<file path="config.mk">
export PLATFORM = ihp-sg13g2
export DESIGN_NAME = fifo_sync_param
export DESIGN_NICKNAME = d
export VERILOG_FILES = /design/src/rtl/fifo_pkg.sv /design/src/rtl/fifo_ram.sv /design/src/rtl/fifo_sync_param.sv
export SDC_FILE = /design/constraint.sdc
export NUM_CORES = 1
export LEC_CHECK = 0
export ABC_CLOCK_PERIOD_IN_PS = 1500
export BUFFER_PORTS_ARGS = -buffer_cell sg13g2_buf_2
export CORE_MARGIN = 22
export CORE_UTILIZATION = 49
export CTS_CLUSTER_DIAMETER = 150
export DETAILED_ROUTE_END_ITERATION = 16
export GPL_ROUTABILITY_DRIVEN = 0
export GPL_TIMING_DRIVEN = 0
export PLACE_DENSITY = 0.82
export SYNTH_ARGS = -nofsm -noshare
export SYNTH_HDL_FRONTEND = slang
export SYNTH_HIERARCHICAL = 1
export SYNTH_SLANG_ARGS = --single-unit
</file>
<file path="constraint.sdc">
create_clock -name clk -period 1.5 [get_ports clk]
set_input_delay 0 -clock clk [delete_from_list [all_inputs] [get_ports clk]]
set_output_delay 0 -clock clk [all_outputs]
set_load 0.01 [all_outputs]
</file>
<file path="src/rtl/fifo_pkg.sv">
// Shared types and defaults for the parametrised sync FIFO.
// FIFO_FWFT_EN selects first-word-fall-through in fifo_sync_param.
package fifo_pkg;

  localparam int FIFO_DEF_WIDTH = 8;
  localparam int FIFO_DEF_DEPTH = 16;

  typedef enum logic [1:0] {
    OP_IDLE,
    OP_WR,
    OP_RD,
    OP_WRRD
  } fifo_op_e;

  function automatic bit is_pow2(input int v);
    return (v > 0) && ((v & (v - 1)) == 0);
  endfunction

endpackage

</file>
<file path="src/rtl/fifo_ram.sv">
// DEPTH x WIDTH register array for the sync FIFO.
// One synchronous write port, one asynchronous read address.
module fifo_ram
  import fifo_pkg::*;
#(
  parameter int WIDTH = FIFO_DEF_WIDTH,
  parameter int DEPTH = FIFO_DEF_DEPTH,
  localparam int AW = $clog2(DEPTH)
) (
  input  logic             clk,
  input  logic             we,
  input  logic [AW-1:0]    waddr,
  input  logic [WIDTH-1:0] wdata,
  input  logic [AW-1:0]    raddr,
  output logic [WIDTH-1:0] rdata
);

  logic [WIDTH-1:0] mem [DEPTH];

  // storage is never reset; the owner tracks what is valid
  always_ff @(posedge clk) begin
    if (we) mem[waddr] <= wdata;
  end

  assign rdata = mem[raddr];

endmodule

</file>
<file path="src/rtl/fifo_sync_param.sv">
// Parametrised single-clock FIFO with count, thresholds and error pulses.
// Define FIFO_FWFT_EN for first-word-fall-through output.
module fifo_sync_param
  import fifo_pkg::*;
#(
  parameter int WIDTH    = FIFO_DEF_WIDTH,
  parameter int DEPTH    = FIFO_DEF_DEPTH,
  parameter int AF_LEVEL = DEPTH - 2,
  parameter int AE_LEVEL = 2,
  localparam int AW = $clog2(DEPTH)
) (
  input  logic             clk,
  input  logic             rst,
  input  logic             clr,
  input  logic             wr,
  input  logic [WIDTH-1:0] d_in,
  input  logic             rd,
  output logic [WIDTH-1:0] d_out,
  output logic             rd_valid,
  output logic             full,
  output logic             empty,
  output logic             almost_full,
  output logic             almost_empty,
  output logic [AW:0]      count,
  output logic             overflow,
  output logic             underflow
);

  localparam logic [AW:0] DEPTH_C = (AW + 1)'(DEPTH);
  localparam logic [AW:0] AF_C    = (AW + 1)'(AF_LEVEL);
  localparam logic [AW:0] AE_C    = (AW + 1)'(AE_LEVEL);
  localparam logic [AW:0] ONE     = (AW + 1)'(1);

  if (!is_pow2(DEPTH) || DEPTH < 4) begin : g_bad_depth
    $error("fifo_sync_param: DEPTH must be a power of 2 >= 4");
  end
  if (AE_LEVEL >= AF_LEVEL) begin : g_bad_levels
    $error("fifo_sync_param: AE_LEVEL must be below AF_LEVEL");
  end

  logic [AW:0]      wr_ptr;
  logic [AW:0]      rd_ptr;
  logic [AW:0]      cnt;
  logic             rd_acc;
  logic             wr_acc;
  logic [WIDTH-1:0] rdata;
  fifo_op_e         op;

  assign empty        = (cnt == '0);
  assign full         = (cnt == DEPTH_C);
  assign almost_full  = (cnt >= AF_C);
  assign almost_empty = (cnt <= AE_C);
  assign count        = cnt;

  // a pop frees the slot a same-cycle push needs when full
  assign rd_acc = rd & ~empty;
  assign wr_acc = wr & (~full | rd_acc);

  // classify the accepted operations of this cycle
  always_comb begin
    op = OP_IDLE;
    unique case (1'b1)
      (wr_acc & rd_acc):  op = OP_WRRD;
      (wr_acc & ~rd_acc): op = OP_WR;
      (~wr_acc & rd_acc): op = OP_RD;
      default:            op = OP_IDLE;
    endcase
  end

  fifo_ram #(
    .WIDTH(WIDTH),
    .DEPTH(DEPTH)
  ) u_ram (
    .clk  (clk),
    .we   (wr_acc & ~clr),
    .waddr(wr_ptr[AW-1:0]),
    .wdata(d_in),
    .raddr(rd_ptr[AW-1:0]),
    .rdata(rdata)
  );

  // pointers and occupancy; clear wins over any request
  always_ff @(posedge clk or negedge rst) begin
    if (!rst) begin
      wr_ptr <= '0;
      rd_ptr <= '0;
      cnt    <= '0;
    end else if (clr) begin
      wr_ptr <= '0;
      rd_ptr <= '0;
      cnt    <= '0;
    end else begin
      if (wr_acc) wr_ptr <= wr_ptr + ONE;
      if (rd_acc) rd_ptr <= rd_ptr + ONE;
      unique case (op)
        OP_WR:   cnt <= cnt + ONE;
        OP_RD:   cnt <= cnt - ONE;
        default: cnt <= cnt;
      endcase
    end
  end

  // one-cycle pulses for rejected requests
  always_ff @(posedge clk or negedge rst) begin
    if (!rst) begin
      overflow  <= 1'b0;
      underflow <= 1'b0;
    end else begin
      overflow  <= ~clr & wr & ~wr_acc;
      underflow <= ~clr & rd & empty;
    end
  end

`ifdef FIFO_FWFT_EN
  assign d_out    = empty ? '0 : rdata;
  assign rd_valid = ~empty;
`else
  logic [WIDTH-1:0] dout_q;
  logic             rv_q;

  // registered read data, held between pops
  always_ff @(posedge clk or negedge rst) begin
    if (!rst) begin
      dout_q <= '0;
      rv_q   <= 1'b0;
    end else if (clr) begin
      rv_q   <= 1'b0;
    end else begin
      rv_q <= rd_acc;
      if (rd_acc) dout_q <= rdata;
    end
  end

  assign d_out    = dout_q;
  assign rd_valid = rv_q;
`endif

endmodule

</file>
==> impl_results.md, run 1 <==
* Status: finished, violations left
* Failing checks: max-fanout violations
* PortBufs at 23
* Routed Metal2 length at between 10000 and 15000 um
* Netlist cell types at 29
* Clock Skews at 8.00 ps
* R2R Setup Slk at approximately 32 ps
* Hold Fails Final Rpt at 0
* Root Buffer: buf_8
* Synthesized area per cell at 25.7 um2
* Yosys top cell area share at 56.7%
* Overflow after GRT at 0
* CTS tree: done
* Core Box Area at 0.0266 mm2
* # Max-Cap Violations at 0
* Detail Route Antenna Nets at 0
* Clock Latency Late Sink at 370 ps
* CP max FO at 8
* Worst Tran Pin Value at 423 ps
* RSZ-0062 raised after global routing: true
* Post-Layout Cell Count at 771
* Number of well taps at 0
* Initial Utilization at 49.4%
* Dpl ws at -311 ps
* CP endpoint: u_ram/mem[3][2]
* Die Y at between 200 and 250 um
* Max Freq at 0.681 GHz
* Drt total wl at 24300 um
* Startpoint types: flop
* Ys flop type: dfrbpq_1
* Final Net Count at 778
* Setup TNS at 0 ps
* Static Leakage at 777 nW
* Max-slew headroom at roughly 83%
* Inserted Clock Buffers at 49
* Metal4 wire length at roughly 830 um
* Most common cell after layout, fill and taps aside: dfrbpq_1
* Drt first pass iters at 4
* Finished Core Util at 62.2%
* Post-route DRC at 0
* Placed Instances at 686
* Max-fanout violation count at 1
* Setup Crit Path Kind: reg2reg
* Wire per inst at approximately 31 um
* Vias per cell at 6.18
* Period utilization at 97.9%
* Worst EP required at 1740 ps
* Tot Pwr at 11.8 mW
* CTS sink cnt at 152
* Share of layout cells above drive strength 1 at between 10% and 20%
* Hold/Removal Path Class: in2async
* Max rail drop VDD at 7900 uV
* Vias at between 4000 and 5000
* Mapped Cells at 511
* Yosys warning total at 4
* Final worst slack at around 32 ps
* FF-to-FF Start: count[1]
* # IOs at 33
* Crit Reg-Reg Endpoint: u_ram/mem[3][2]
* R2R cell count at 10
* Max Slew Vio Count at 0
* Top cells by area, synth: dfrbpq_1, mux2_1, mux4_1, buf_8, a22oi_1
* Antenna diodes at 0
* Final min period at 1470 ps
* PD cells at 713 mW/mm2
* First-pass GRT wire length at approximately 37000 um
* Vias in the first global route at 4986
* Clock tree buffer depth at 3
* Initial antenna violation count at 0
* Setup Viol. Count Final at 0
* Area added between synthesis and finish at 26.0%
* Worst EP arrival at 1710 ps
* Post-Syn Area at 0.0131 mm2
* Die area at around 0.043 mm2
* Chip Width at a little over 200 um
* Detail Placement HPWL at 16600 um
* Post-synth top area cell: dfrbpq_1
* Metal3 wire length at 9780 um
* CP Capture Type: flop
* H-tree levels at 5
* Largest net degree at the start of global routing at 17
* Register area share after synthesis at 56.7%
* Row count at 43
* Clk slew on worst S/H paths at 20 ps
* Most frequent cells in the layout: dfrbpq_1, mux2_1, tiehi
* #FFs+latches synth at 152
* Iteration-0 DRC Markers at 254
* Total Routing Usage GR at 7.59%
* Crit path from: count[1]
==> cell families (layout without fill, tap and decap cells) <==
| logic type | Yosys count | in the layout | share of synthesized area (%) |
|---|---|---|---|
| flip-flops | 152 | 152 | 56.7 |
| AO/OA/AOI/OAI | 34 | 34 | 2.62 |
| AND/OR/NAND/NOR | 89 | 89 | 6.32 |
| other | 1 | 128 | 0.0552 |
| buffers and inverters | 61 | 194 | 5.40 |
| XOR/XNOR | 2 | 2 | 0.221 |
| multiplexers | 172 | 172 | 28.7 |
==> registers in the layout, indices dropped and copies added, names as in the netlist <==
name and cells:
rd_valid 1, wr_ptr 4, underflow 1, d_out 8
rd_ptr 4, overflow 1, u_ram/mem 128, count 5
==> cells in the mapped netlist, types with 4 or more instances <==
master    number
nor3_1         9
buf_4         10
mux4_1        32
a21oi_1        7
nand2_1       10
nor4_1         7
nand3b_1       4
o21ai_1        8
mux2_1       132
nand2b_1       8
nor2_1        22
nand3_1        6
a22oi_1       18
nor2b_1        7
mux2_2         8
or3_1          4
and2_1         4
inv_1          8
buf_8         12
buf_1         24
buf_2          7
dfrbpq_1     152
==> per-layer routing <==
layer,GRT usage [%],share of wire [%],vias to the layer above
Metal4,0,3.4,0
Metal3,11.3,40,115
Metal2,20.1,56,2247
Metal1,-,-,2405
Metal5,0,0,-
==> through the flow <==
stage,hold WS (ps),instance area (um2)
6_report,142,16600
2_1_floorplan,97.0,14100
3_3_place_gp,223,14300
3_5_place_dp,206,14500
5_1_grt,151,16600
4_1_cts,141,16400
==> worst min path at each step <==
| stage | endpoint | slack [ps] | cells after the start |
|---|---|---|---|
| detailed placement | rd_valid | 210 | 3 |
| CTS | d_out[1] | 140 | 2 |
| global placement | overflow | 220 | 3 |
| finish | d_out[1] | 140 | 2 |
| floorplan | count[0] | 100 | 0 |
| global route | d_out[1] | 150 | 2 |
==> power by group <==
part | switching, mW | internal (mW)
combinational | 0.433 | 0.583
clock | 1.39 | 3.17
sequential | 0.161 | 6.06
==> area by class of cell <==
cell class,count,area (um2)
inverter,8,43.5
clock buffer,49,1500
multi-input combinational,297,5030
timing repair buffer,76,775
fill,1165,10100
sequential,152,7450
tie,128,929
clock inverter,8,43.5
buffer,53,775
==> what timing repair did <==
| action | CTS | global route |
|---|---|---|
| setup buffers | 6 | 11 |
| hold endpoints to repair | 54 | 0 |
| hold buffers | 11 | 0 |
| endpoints found under the setup margin | 136 | 136 |
| pin swaps | 6 | 6 |
| gates resized for setup | 18 | 23 |
==> critical path, cell delays in order (launching register included) <==
cell	delay, ps
dfrbpq_2	190
buf_8	70
or4_1	90
buf_8	90
o21ai_1	100
nor2_2	120
nand3_1	120
buf_4	120
nor3_2	130
buf_8	130
mux2_1	170
Note: power is estimated with default switching activity, not from simulation.
==> run 2: changes to the inputs <==
--- a/config.mk
+++ b/config.mk
@@ -13,8 +13,7 @@
 export DETAILED_ROUTE_END_ITERATION = 16
 export GPL_ROUTABILITY_DRIVEN = 0
 export GPL_TIMING_DRIVEN = 0
-export PLACE_DENSITY = 0.82
+export PLACE_DENSITY = 0.76
 export SYNTH_ARGS = -nofsm -noshare
 export SYNTH_HDL_FRONTEND = slang
-export SYNTH_HIERARCHICAL = 1
 export SYNTH_SLANG_ARGS = --single-unit
==> run 2 against run 1 <==
  * The run still ends with max-fanout violations unresolved
  * Non-clock buffer count down 12
  * Sequential share of layout area up 0.39 points
  * Largest cell class unchanged
  * Die area up 0.73%
  * Critical path type unchanged
  * Synthesized area up 0.93%
  * Setup slack better by 39 ps
==> impl_results.md, run 2 <==
* Clock Latency Late Sink at 370 ps
* Drt total wl at 24700 um
* Tot Pwr at 12.2 mW
* Setup TNS at 0 ps
* # IOs at 33
* Antenna diodes at 0
* Max-slew headroom at between 80% and 90%
* Top cells by area, synth: dfrbpq_1, mux2_1, mux4_1, buf_8, buf_1
* Yosys warning total at 1
* CP max FO at 8
* Max rail drop VDD at 7310 uV
* Share of layout cells above drive strength 1 at around 16%
* Most frequent cells in the layout: dfrbpq_1, mux2_1, tiehi
* Placed Instances at 674
* Die Y at 209 um
* Status: finished, violations left
* Reg with most FFs: u_ram.mem
* Synthesized area per cell at roughly 27 um2
* Netlist cell types at 31
* Number of well taps at 0
* Post-route DRC at 0
* Hold/Removal Path Class: in2async
* Worst EP arrival at 1680 ps
* Finished Core Util at 61.4%
* Post-Layout Cell Count at 745
* Period utilization at a little over nine tenths
* Detail Placement HPWL at between 15000 and 20000 um
* CP Capture Type: flop
* Register area share after synthesis at 56.1%
* Most frequent cell after synthesis: dfrbpq_1
* Clock Skews at 5.29 ps
* First-pass GRT wire length at 36700 um
* Setup Viol. Count Final at 0
* PD cells at 741 mW/mm2
* Static Leakage at 778 nW
* Area added between synthesis and finish at 23.6%
* Final Net Count at 752
* Detail Route Antenna Nets at 0
* Clock tree buffer depth at 3
* Post-Syn Area at about 0.013 mm2
* Post-synth top area cell: dfrbpq_1
* Final min period at 1430 ps
* Worst EP required at 1750 ps
* Iteration-0 DRC Markers at 256
* Max FFs per register at around 130
* Hold WS at 104 ps
* CTS tree: done
* Chip Width at 209 um
* Initial Utilization at 49.7%
* Worst Tran Pin Value at 473 ps
* Vias at 4539
* Drt first pass iters at 4
* Hold Fails Final Rpt at 0
* Max Freq at 0.700 GHz
* PortBufs at 21
* Setup Crit Path Kind: reg2reg
* Overflow after GRT at 0
* Max Slew Vio Count at 0
* Yosys top cell area share at about 56%
* Most common cell after layout, fill and taps aside: dfrbpq_1
* Largest net degree at the start of global routing at 17
* Root Buffer: buf_8
* # Max-Cap Violations at 0
* Clk slew on worst S/H paths at 20 ps
* Total Routing Usage GR at just under 8%
* CTS sink cnt at 152
* Vias in the first global route at just under 5000
* Core Box Area at 0.0267 mm2
* Ys flop type: dfrbpq_1
* Failing checks: max-fanout violations
* H-tree levels at 5
* Max-fanout violation count at 1
* Startpoint types: flop
* Initial antenna violation count at 0
* Row count at between 40 and 50
* #FFs+latches synth at 152
* Leading cell types by count after synthesis: dfrbpq_1, mux2_1, mux4_1
* Vias per cell at 6.09
* Mapped Cells at between 400 and 500
* Wire per inst at 33.2 um
* Die area at 0.0435 mm2
* Inserted Clock Buffers at 49
==> run 2: critical path, stage by stage, from the launching register on <==
cell and delay (ps):
dfrbpq_1 180, buf_8 80, buf_2 100, or4_1 210
buf_1 120, o21ai_1 100, buf_2 100, nor2_1 40
buf_4 100, buf_4 130, mux2_1 150
==> run 2: area by class of cell <==
class | instances | area [um2]
Buffer | 54 | 737
Timing Repair Buffer | 63 | 657
Multi-Input combinational cell | 282 | 5030
Clock inverter | 8 | 43.5
Sequential cell | 152 | 7450
Clock buffer | 49 | 1500
Tie cell | 128 | 929
Fill cell | 1228 | 10300
Inverter | 9 | 49.0
==> run 2: kinds of logic after synthesis <==
logic type | synth area share (%)
XOR/XNOR | 0.219
buffers and inverters | 5.88
other | 0.0547
AND/OR/NAND/NOR | 5.20
flip-flops | 56.1
multiplexers | 30.6
AO/OA/AOI/OAI | 1.86
==> run 2: path summary, 6_finish.rpt <==
| check | from | to | slack, ps | cells past startpoint |
|---|---|---|---|---|
| worst min-delay path | rst | d_out[1] | 100 | 2 |
| worst max-delay path | count[1] | d_out[2] | 70 | 10 |
| worst min register to register | d_out[1] | d_out[1] | 310 | 1 |
| min in group clk | rd | rd_ptr[1] | 220 | 4 |
| max in group asynchronous | rst | d_out[7] | 630 | 5 |
| worst max register to register | count[1] | d_out[2] | 70 | 10 |
==> run 2: power breakdown <==
part	switching [mW]	internal (mW)
logic	0.490	0.760
registers	0.180	6.16
clock network	1.38	3.17
total	2.05	10.1
==> run 2: per-layer routing <==
metal	global-route usage [%]	share of wire [%]	routed length, um	vias up
Metal2	19.3	53	13000	2093
Metal4	0.124	3.2	790	2
Metal1	-	-	-	2336
Metal5	0	0.089	22	-
Metal3	12.6	44	10900	108
==> run 2: repair_timing <==
action                     in CTS  in global routing
setup buffers                   1                  2
gates cloned                    0                  0
setup endpoints to repair     139                 59
hold endpoints to repair       60                  0
hold buffers                   11                  0
pin swaps                       1                  1
gates resized for setup        14                  4
==> run 2: through the flow <==
| step | area, um2 | worst slack, ps |
|---|---|---|
| 6_report | 16400 | 70.9 |
| 5_1_grt | 16400 | -11.2 |
| 4_1_cts | 16400 | 9.24 |
| 3_5_place_dp | 14600 | -457 |
| 3_3_place_gp | 14400 | 58.1 |
| 2_1_floorplan | 14200 | 260 |
